==> src/rtl/free_list_ctrl.sv <==
// Free-tag FIFO for register renaming: hands out up to WAYS physical tags per cycle,
// reclaims tags superseded at retirement, and rolls back speculative allocation on except.
module free_list_ctrl #(
   parameter int unsigned WAYS = 4,
   parameter int unsigned PRF  = 64,
   parameter int unsigned ARF  = 32,
   localparam int unsigned TW  = $clog2(PRF),
   localparam int unsigned N   = PRF - ARF,
   localparam int unsigned IW  = $clog2(N),
   localparam int unsigned PW  = IW + 1
) (
   input  logic               clock,
   input  logic               reset,
   input  logic               except,
   input  logic [WAYS-1:0]    alloc_req,
   output logic               alloc_grant,
   output logic [WAYS*TW-1:0] alloc_idx,
   input  logic [WAYS-1:0]    retire_en,
   input  logic [WAYS*TW-1:0] retire_old_idx,
   output logic [PW-1:0]      avail_cnt
);

   logic [TW-1:0] fifo_q [N];
   logic [TW-1:0] fifo_d [N];
   logic [PW-1:0] head_q, head_d;
   logic [PW-1:0] rhead_q, rhead_d;
   logic [PW-1:0] tail_q, tail_d;
   logic [PW-1:0] avail_q, avail_d;

   logic [PW-1:0] r_cnt, k_cnt;
   logic [PW-1:0] alloc_slot [WAYS];
   logic [PW-1:0] ret_slot [WAYS];

   // Compacted slot per way: pointer plus number of enabled ways below it.
   always_comb begin
      r_cnt = '0;
      k_cnt = '0;
      for (int unsigned i = 0; i < WAYS; i++) begin
         alloc_slot[i] = head_q + r_cnt;
         ret_slot[i]   = tail_q + k_cnt;
         if (alloc_req[i]) r_cnt = r_cnt + PW'(1);
         if (retire_en[i]) k_cnt = k_cnt + PW'(1);
      end
   end

   for (genvar g = 0; g < WAYS; g++) begin : g_alloc_idx
      assign alloc_idx[g*TW +: TW] = fifo_q[alloc_slot[g][IW-1:0]];
   end

   assign alloc_grant = !reset && !except && (r_cnt <= avail_q);
   assign avail_cnt   = avail_q;

   always_comb begin
      fifo_d = fifo_q;
      for (int unsigned i = 0; i < WAYS; i++) begin
         if (retire_en[i]) fifo_d[ret_slot[i][IW-1:0]] = retire_old_idx[i*TW +: TW];
      end
      tail_d  = tail_q + k_cnt;
      rhead_d = rhead_q + k_cnt;
      head_d  = alloc_grant ? head_q + r_cnt : head_q;
      avail_d = avail_q - (alloc_grant ? r_cnt : '0) + k_cnt;
      // Flush: everything past the retired point goes back; tail-rhead == N keeps avail at N.
      if (except) begin
         head_d  = rhead_q + k_cnt;
         avail_d = PW'(N);
      end
   end

   always_ff @(posedge clock) begin
      if (reset) begin
         for (int unsigned i = 0; i < N; i++) fifo_q[i] <= TW'(ARF + i);
         head_q  <= '0;
         rhead_q <= '0;
         tail_q  <= PW'(N);
         avail_q <= PW'(N);
      end else begin
         fifo_q  <= fifo_d;
         head_q  <= head_d;
         rhead_q <= rhead_d;
         tail_q  <= tail_d;
         avail_q <= avail_d;
      end
   end

endmodule

==> config.mk <==
export PLATFORM = ihp-sg13g2
export DESIGN_NAME = free_list_ctrl
export DESIGN_NICKNAME = d
export VERILOG_FILES = /design/src/rtl/free_list_ctrl.sv
export SDC_FILE = /design/constraint.sdc
export NUM_CORES = 1
export LEC_CHECK = 0
export BUFFER_PORTS_ARGS = -buffer_cell sg13g2_buf_2
export CAP_MARGIN = 0
export CELL_PAD_IN_SITES_DETAIL_PLACEMENT = 0
export CELL_PAD_IN_SITES_GLOBAL_PLACEMENT = 1
export CORE_UTILIZATION = 52
export CTS_CLUSTER_DIAMETER = 40
export CTS_CLUSTER_SIZE = 8
export DETAILED_ROUTE_END_ITERATION = 10
export GPL_ROUTABILITY_DRIVEN = 0
export PLACE_DENSITY = 0.92
export RECOVER_POWER = 50
export SETUP_SLACK_MARGIN = 0.3
export SYNTH_ARGS = -nofsm -noshare
export SYNTH_HDL_FRONTEND = slang
export SYNTH_SLANG_ARGS = --single-unit
export TNS_END_PERCENT = 5
==> constraint.sdc <==
create_clock -name clock -period 2.3 [get_ports clock]
set_clock_uncertainty 0.2 [all_clocks]
set_input_delay 0.115 -clock clock [delete_from_list [all_inputs] [get_ports clock]]
set_output_delay 0.115 -clock clock [all_outputs]
set_load 0.01 [all_outputs]
==> impl_metrics.json, run 1 <==
{
  "yosysSeqAreaShare": 0.258,
  "timing.rr.start": "tail_q[0]$_SDFF_PP0_",
  "hpwl_microns": 104000,
  "totalWireLength_microns": 143000,
  "fin_ws_ns": -0.156,
  "placed_cells": 2814,
  "fill_cells": 3809,
  "grt_pass1_vias": 22500,
  "drt-metal2-wl_microns": 54700,
  "grt_max_degree": 9,
  "antenna_found_initial": 0,
  "root_buffer": "buf_16",
  "grt_pass1_wl_microns": 194000,
  "routed-wl-metal4_microns": 26700,
  "layout-drive-gt1-share": 0.169,
  "fp-row-count": 73,
  "violations": "negative setup slack",
  "synth_area_leaders": "dfrbpq_1 (26%), mux4_1 (21%), buf_1 (8.5%)",
  "clk_pin_slew_ns": 0.02,
  "antennaDiodeCount": 0,
  "status": "finished with violations",
  "layoutNonFillerInstCount": 2979,
  "drt_first_pass_iters": 5,
  "syn_inst": 2758,
  "finalCriticalPeriod_ns": 2.46,
  "rsz0062_at_grt": "true",
  "setup_viol": 35,
  "syn_area_per_cell_sq_um": 14.7,
  "fmax_mhz": 407,
  "tap_cells": 0,
  "io_pins": 66,
  "crit_path_start_kind": "register",
  "startpoint": "tail_q[0]$_SDFF_PP0_",
  "tightest_slew_ns": 0.436,
  "hold-worst-slack_ns": 0.0201,
  "nets": 2976,
  "max_slew_margin": 0.826,
  "htreeDepth": 3,
  "fp.dieW_microns": 314,
  "whs_path_depth": 3,
  "yosysTopAreaCell": "dfrbpq_1",
  "maxCapViolCount": 0,
  "cts_sinks": 213,
  "cts_tree": "built",
  "reg2reg_slack_ns": -0.16,
  "clk_latency_ns": 0.28,
  "initial_core_util": 0.527,
  "netlist_area_sq_um": 40500,
  "cp_data_required_time_ns": 2.21,
  "hold_viol_final": 0,
  "netlist.area_leader.share": 0.258,
  "via_count": 25100,
  "seq_area_sq_um": 10400,
  "leakage_nw": 2250,
  "yosys_register_bits": 213,
  "metal3_length_microns": 58800,
  "grtUsageTotal": 0.178,
  "hold_class": "input port to register",
  "die_h_microns": 314,
  "power_mw": 19.4,
  "power_density_nw_per_um2": 416,
  "end_kind": "register",
  "critical_path_class": "register to register",
  "r2r-end": "fifo_q[76]$_SDFF_PP1_",
  "ys_warn_count": 1,
  "cts.path.max_buffers": 3,
  "max-vdd-ir-drop_mv": 16.7,
  "overflow": 0,
  "slew_violations": 0,
  "viasPerCell": 8.44,
  "cts_made_buffers": 55,
  "hp-start": "retire_old_idx[21]",
  "area_growth_syn_to_layout_pct": 15.0,
  "port_buffers": 65,
  "multiInputGateArea_sq_um": 25200,
  "die_area_sq_um": 98600,
  "worstHoldEndpoint": "fifo_q[3]$_SDFF_PP1_",
  "fin_crit_sh": 1.07,
  "finalSetupTns_ns": -1.19,
  "synth.distinct_cells": 38,
  "drv_fanout": 0,
  "wl_per_cell_microns": 48.0,
  "dpl_cell_area_sq_um": 40700,
  "drt-initial-drc-count": 3781,
  "cp.arrival_ns": 2.36,
  "ant_nets": 0,
  "r2r_cells": 12,
  "fin_area_sq_um": 46600,
  "core_sq_um": 76800,
  "route.detailed.drc": 0,
  "worstPathMaxFanout": 8
}
-- worst max-delay path: stages (launching register included) --
cell      delay [ns]
dfrbpq_1        0.28
buf_8           0.13
buf_1           0.08
buf_1           0.08
o21ai_1         0.06
a21oi_1         0.24
buf_1           0.17
mux2_1          0.20
or2_1           0.23
nor2_1          0.07
a221oi_1        0.10
o21ai_1         0.20
o21ai_1         0.24
-- what timing repair did --
item,in CTS,in global routing
endpoints found under the setup margin,214,221
cloned,0,0
gates resized for setup,122,333
setup buffers,13,42
hold buffers,15,0
pin swaps,8,314
endpoints found under the hold margin,36,0
-- state kept, by name (all words and copies together), names as in the netlist --
name and count:
fifo_q 192, avail_cnt 6, head_q 5, rhead_q 5, tail_q 5
-- per-stage QoR --
stage	utilization	setup WS, ns
CTS	0.586	0.00957
global placement	0.530	0.0519
finish	0.606	-0.156
global route	0.606	-0.238
detailed placement	0.530	-0.00243
floorplan	-	0.262
-- report_power, final --
part	internal (mW)	switching, mW
logic	4.07	3.57
registers	5.23	0.490
clock network	4.22	1.78
-- per-layer routing --
layer / global-route usage / part of all wire / up-vias
Metal5: 0.0112 / 0.020 / -
Metal4: 0.0597 / 0.19 / 227
Metal3: 0.264 / 0.41 / 2780
Metal2: 0.394 / 0.38 / 11700
Metal1: - / - / 10400
-- synth_stat cells --
library cell / n
nor4_1: 1
a22oi_1: 221
a21oi_2: 4
nor2_2: 5
o21ai_1: 225
and2_1: 26
buf_2: 94
tiehi: 1
nor3_2: 9
nor2_1: 279
nor3_1: 27
nand2_2: 5
nand2b_2: 1
dfrbpq_1: 213
buf_4: 22
xnor2_1: 36
nand3b_1: 10
nor4_2: 6
nand4_1: 11
and3_1: 4
or2_1: 88
buf_8: 5
nand2_1: 241
a221oi_1: 162
and4_1: 6
inv_1: 100
buf_1: 476
mux4_1: 224
inv_2: 3
or3_1: 10
a21o_1: 24
a21oi_1: 75
nor2b_1: 23
nand3_1: 31
xor2_1: 17
mux2_1: 38
buf_16: 3
nand2b_1: 32
-- how the worst max path moves through the flow --
stage                               to  slack [ns]  cells after the start
2_1_floorplan            alloc_idx[12]        0.26                     10
3_3_place_gp    fifo_q[156]$_SDFF_PP1_        0.05                     10
3_5_place_dp   avail_cnt[4]$_SDFF_PP0_      -0.002                     14
4_1_cts                  alloc_idx[18]        0.01                      9
5_1_grt          fifo_q[76]$_SDFF_PP1_       -0.24                     12
6_report         fifo_q[76]$_SDFF_PP1_       -0.16                     12
-- cells by family after synthesis --
family          after synthesis  share of synthesized area
mux                         262                      0.228
flops                       213                      0.258
xor+xnor                     53                     0.0190
compound gates              711                      0.194
simple gates                815                      0.167
other cells                   1                   0.000179
buf+inv                     703                      0.135
-- cell usage in the layout, fill, tap and decap left out, types with 11 or more instances in the layout --
cell and n:
nand2_1 222, xor2_1 17, nor3_1 20, xnor2_1 36, tiehi 213, buf_16 69
nand2_2 24, nor2_2 95, buf_2 112, buf_1 289, nor2b_1 17, a22oi_1 221
nand2b_1 27, inv_1 98, o21ai_1 225, nor3_2 16, or2_2 14, buf_4 30
nand3_1 31, nor2_1 189, a221oi_1 162, or2_1 74, dlygate4sd3_1 15, buf_8 71
a21oi_2 18, a21o_1 23, nand4_1 11, dfrbpq_1 209, and2_1 26, mux2_1 36
a21oi_1 61, inv_2 18, mux4_1 224
-- cell type report --
class / instances / area share
inverters: 103 / 0.0127
flip-flops and latches: 213 / 0.224
multi-input cells: 1841 / 0.541
clock buffers: 72 / 0.0645
tie cells: 213 / 0.0332
clock inverters: 23 / 0.00394
repair buffers: 514 / 0.120
Power figures use the tool's default switching activity.
==> inputs of run 2 (changes only) <==
--- a/config.mk
+++ b/config.mk
@@ -9,12 +9,11 @@
 export CAP_MARGIN = 0
 export CELL_PAD_IN_SITES_DETAIL_PLACEMENT = 0
 export CELL_PAD_IN_SITES_GLOBAL_PLACEMENT = 1
-export CORE_UTILIZATION = 52
+export CORE_UTILIZATION = 30
 export CTS_CLUSTER_DIAMETER = 40
-export CTS_CLUSTER_SIZE = 8
 export DETAILED_ROUTE_END_ITERATION = 10
 export GPL_ROUTABILITY_DRIVEN = 0
-export PLACE_DENSITY = 0.92
+export PLACE_DENSITY = 0.6
 export RECOVER_POWER = 50
 export SETUP_SLACK_MARGIN = 0.3
 export SYNTH_ARGS = -nofsm -noshare
==> run 2 against run 1 <==
Net effect: the flow still finishes with violations (negative setup slack); power is 2.2% higher; global-route usage is 6.6 points lower; worst hold slack better by 0.040 ns; critical path type unchanged; highest routed layer unchanged.
==> impl_metrics.json, run 2 (synthesis results as in run 1) <==
{
  "core_sq_um": 133000,
  "antennaDiodeCount": 0,
  "grt_pass1_wl_microns": 197000,
  "cp.arrival_ns": 2.32,
  "port_buffers": 65,
  "io_pins": 66,
  "crit_path_start_kind": "register",
  "max_slew_margin": 0.811,
  "layout-drive-gt1-share": 0.173,
  "drt_first_pass_iters": 5,
  "tap_cells": 0,
  "die_area_sq_um": 162000,
  "fill_cells": 8599,
  "leakage_nw": 5650,
  "placed_cells": 2883,
  "critical-path-slowest-cell": "xnor2_1",
  "critical_path_class": "register to register",
  "startpoint": "tail_q[0]$_SDFF_PP0_",
  "power_density_nw_per_um2": 419,
  "cts_sinks": 213,
  "worstPathMaxFanout": 8,
  "via_count": 23400,
  "rsz0062_at_grt": "true",
  "violations": "negative setup slack",
  "cts.path.max_buffers": 3,
  "tightest_slew_ns": 0.475,
  "ant_nets": 0,
  "dp_slack_ns": -0.0532,
  "clk_pin_slew_ns": 0.02,
  "final_cell_mix": "buf_1 (294), nand2_1 (226), o21ai_1 (225)",
  "cts_tree": "built",
  "initial_core_util": 0.304,
  "setup_viol": 7,
  "grt_max_degree": 9,
  "viasPerCell": 7.72,
  "drv_fanout": 0,
  "grtUsageTotal": 0.112,
  "largest_reg_flops": 192,
  "die_h_microns": 402,
  "timing.rr.start": "tail_q[0]$_SDFF_PP0_",
  "fp-row-count": 96,
  "maxCapViolCount": 0,
  "crit_chain": "buf_8 > buf_1 > o21ai_1 > a21oi_1 > xnor2_1 > nand3_1 > or2_2 > o21ai_1 > a221oi_1 > or2_1",
  "root_buffer": "buf_16",
  "power_mw": 19.8,
  "cts_made_buffers": 58,
  "slew_violations": 0,
  "hpwl_microns": 119000,
  "cp_data_required_time_ns": 2.27,
  "fin_crit_sh": 1.02,
  "fp.dieW_microns": 402,
  "max-vdd-ir-drop_mv": 24.0,
  "grt_pass1_vias": 22700,
  "fmax_mhz": 426,
  "htreeDepth": 3,
  "routed-wl-metal4_microns": 15300,
  "area_growth_syn_to_layout_pct": 16.6,
  "drt-metal2-wl_microns": 58100,
  "antenna_found_initial": 1,
  "totalWireLength_microns": 142000,
  "top_register": "fifo_q",
  "utilization": 0.355,
  "route.detailed.drc": 0,
  "cpMostUsedCell": "o21ai_1",
  "overflow": 0,
  "end_kind": "register",
  "clk_latency_ns": 0.30,
  "slowest_delay_ns": 0.28,
  "hold_class": "input port to register",
  "metal3_length_microns": 68100,
  "layoutNonFillerInstCount": 3027,
  "finalCriticalPeriod_ns": 2.35,
  "drt-initial-drc-count": 2467,
  "hold-worst-slack_ns": 0.0603,
  "wl_per_cell_microns": 47.0,
  "status": "finished with violations",
  "hold_viol_final": 0,
  "hp-start": "retire_old_idx[7]",
  "final_common_cell": "buf_1",
  "nets": 3016,
  "fin_ws_ns": -0.0497
}
[run 2: worst max-delay path: cells and delay by family (launching register included)]
kind,cells,cell delay (ns)
buffers and inverters,2,0.24
AO/OA/AOI/OAI,4,0.58
XOR/XNOR,1,0.28
AND/OR/NAND/NOR,3,0.65
flip-flops,1,0.27
[run 2: final cells by class]
type                       count  area (sq um)  area share
clock buffer                  81          3540      0.0751
timing repair buffer         551          5760       0.122
clock inverter                25           191     0.00404
sequential                   213         10400       0.221
inverter                     103           593      0.0126
multi-input combinational   1841         25100       0.532
tie                          213          1550      0.0328
[run 2: worst paths after layout]
check                      endpoint  slack [ns]  cells past startpoint
max reg2reg   fifo_q[11]$_SDFF_PP1_       -0.05                     10
max           fifo_q[11]$_SDFF_PP1_       -0.05                     10
min          fifo_q[151]$_SDFF_PP1_        0.06                      5
min reg2reg   rhead_q[4]$_SDFF_PP0_        0.14                      2
[run 2: power by group]
group	internal, mW	total, mW	switching [mW]
registers	5.23	5.66	0.430
clock network	4.97	6.79	1.82
logic	3.94	7.34	3.40
total	14.1	19.8	5.65
[run 2: routing by layer]
layer	global-route usage	vias up	share of wire
Metal1	-	10500	-
Metal4	0.0187	71	0.11
Metal3	0.192	1482	0.48
Metal2	0.239	11300	0.41
Metal5	0.000656	-	0.0058
[run 2: through the flow]
stage / instance area [sq um] / TNS [ns]
finish: 47200 / -0.191
global placement: 41300 / -0.0374
global route: 47200 / -8.12
CTS: 46700 / -0.685
floorplan: 42000 / 0
detailed placement: 41300 / -0.0750
[run 2: what timing repair did]
action                     CTS  global route
pin swaps                  199           262
resized for setup          280           108
hold endpoints to repair    42             0
setup endpoints to repair  212           221
hold buffers                14             0
setup buffers               20             4
==> inputs of run 3 (changes only) <==
--- a/config.mk
+++ b/config.mk
@@ -13,7 +13,7 @@
 export CTS_CLUSTER_DIAMETER = 40
 export DETAILED_ROUTE_END_ITERATION = 10
 export GPL_ROUTABILITY_DRIVEN = 0
-export PLACE_DENSITY = 0.6
+export PLACE_DENSITY = 0.62
 export RECOVER_POWER = 50
 export SETUP_SLACK_MARGIN = 0.3
 export SYNTH_ARGS = -nofsm -noshare
==> constraint.sdc (replaced) <==
create_clock -name clock -period 2.1 [get_ports clock]
set_clock_uncertainty 0.2 [all_clocks]
set_input_delay 0.105 -clock clock [delete_from_list [all_inputs] [get_ports clock]]
set_output_delay 0.105 -clock clock [all_outputs]
set_load 0.01 [all_outputs]
==> run 3 against run 2 <==
Net effect: routed wire length up 1.7%; combinational power grew 17%; cell count is 3.8% higher; maximum frequency rose by 1.7%; non-clock buffer count grew 119; power grew 11%; largest cell class unchanged; die area stayed put; sequential power up 9.2%; the flow still finishes with violations (negative setup slack); worst hold slack got worse by 0.0093 ns.
==> impl_metrics.json, run 3 (synthesis results as in run 1) <==
{
  "antenna_found_initial": 1,
  "area_growth_syn_to_layout_pct": 21.6,
  "initial_core_util": 0.304,
  "rsz0062_at_grt": "true",
  "cts_sinks": 213,
  "nets": 3137,
  "port_buffers": 65,
  "root_buffer": "buf_16",
  "layoutNonFillerInstCount": 3141,
  "drt_first_pass_iters": 8,
  "clk_latency_ns": 0.29,
  "overflow": 0,
  "ant_nets": 0,
  "cp.arrival_ns": 2.26,
  "antennaDiodeCount": 0,
  "layout-drive-gt1-share": 0.209,
  "largest_reg_flops": 192,
  "route.detailed.drc": 0,
  "fp-row-count": 96,
  "setup_viol": 74,
  "leakage_nw": 5570,
  "dpl_cell_area_sq_um": 43000,
  "power_mw": 21.9,
  "multiInputGateArea_sq_um": 25300,
  "cts_made_buffers": 60,
  "die_h_microns": 402,
  "tap_cells": 0,
  "viasPerCell": 7.62,
  "fmax_mhz": 433,
  "grt_pass1_vias": 23100,
  "placed_cells": 2996,
  "dp_slack_ns": -0.113,
  "fp.dieW_microns": 402,
  "die_area_sq_um": 162000,
  "grt_pass1_wl_microns": 200000,
  "htreeDepth": 3,
  "wl_per_cell_microns": 46.1,
  "grt_max_degree": 9,
  "top_register": "fifo_q",
  "crit_path_start_kind": "register",
  "clk_pin_slew_ns": 0.02,
  "final_cell_mix": "buf_1 (323), o21ai_1 (225), mux4_1 (224)",
  "slew_violations": 0,
  "hold_class": "input port to register",
  "max-vdd-ir-drop_mv": 18.5,
  "via_count": 23900,
  "grtUsageTotal": 0.113,
  "fin_ws_ns": -0.210,
  "drt-initial-drc-count": 2441,
  "fin_crit_sh": 1.10,
  "fin_area_sq_um": 49200,
  "maxCapViolCount": 0,
  "violations": "negative setup slack",
  "worstPathMaxFanout": 8,
  "tightest_slew_ns": 0.445,
  "seq_area_sq_um": 10500,
  "utilization": 0.370,
  "cp_data_required_time_ns": 2.05,
  "drv_fanout": 0,
  "cts.path.max_buffers": 3,
  "max_slew_margin": 0.823,
  "totalWireLength_microns": 145000,
  "final_common_cell": "buf_1",
  "critical_path_class": "register to register",
  "hold_viol_final": 0,
  "end_kind": "register",
  "hpwl_microns": 119000,
  "finalCriticalPeriod_ns": 2.31,
  "status": "finished with violations",
  "cts_tree": "built",
  "power_density_nw_per_um2": 446,
  "io_pins": 66,
  "core_sq_um": 133000,
  "fill_cells": 8491
}
[run 3: stage by stage]
step	hold WS (ns)	TNS (ns)
finish	0.0510	-4.54
global route	0.0340	-18.03
CTS	0.0201	-2.37
detailed placement	0.122	-1.21
global placement	0.117	-0.716
floorplan	0.0778	0
[run 3: metal layers]
metal   GRT usage  vias to the layer above  wire [microns]
Metal2      0.237                    11500           58700
Metal5   0.000804                        -             759
Metal3      0.196                     1566           69300
Metal1          -                    10700               -
Metal4     0.0219                       83           16000
[run 3: what timing repair did]
action,CTS,global route
gates cloned,0,0
gates resized for setup,334,110
hold endpoints to repair,27,0
pin swaps,361,238
setup buffers,20,11
hold buffers,13,0
setup endpoints to repair,220,221
[run 3: worst max-delay path, stage by stage, from the launching register on]
cell and delay, ns:
dfrbpq_2 0.21, buf_2 0.14, o21ai_1 0.09, a21oi_1 0.26, buf_2 0.17, nand2_1 0.05, o21ai_1 0.11, nand2b_1 0.24
or2_2 0.23, buf_1 0.08, o21ai_1 0.17, a221oi_1 0.08, nor2_1 0.11
[run 3: path summary, 6_finish.rpt]
path,cells past startpoint,start,slack (ns),to
setup / recovery,12,tail_q[0]$_SDFF_PP0_,-0.21,fifo_q[126]$_SDFF_PP0_
hold / removal,5,retire_old_idx[7],0.05,fifo_q[61]$_SDFF_PP0_
setup reg to reg,12,tail_q[0]$_SDFF_PP0_,-0.21,fifo_q[126]$_SDFF_PP0_
hold reg to reg,2,rhead_q[4]$_SDFF_PP0_,0.13,rhead_q[4]$_SDFF_PP0_
[run 3: where the power goes]
| part | total, mW | internal, mW | switching, mW |
|---|---|---|---|
| Combinational | 8.61 | 4.77 | 3.84 |
| Sequential | 6.18 | 5.73 | 0.453 |
| Clock | 7.14 | 5.20 | 1.94 |
| Total | 21.9 | 15.7 | 6.24 |
[run 3: layout make-up]
cell class              instances  share of cell area
clock buffers                  78              0.0688
flip-flops and latches        213               0.212
tie cells                     213              0.0314
inverters                     103              0.0120
repair buffers                670               0.159
clock inverters                23             0.00368
multi-input cells            1841               0.513
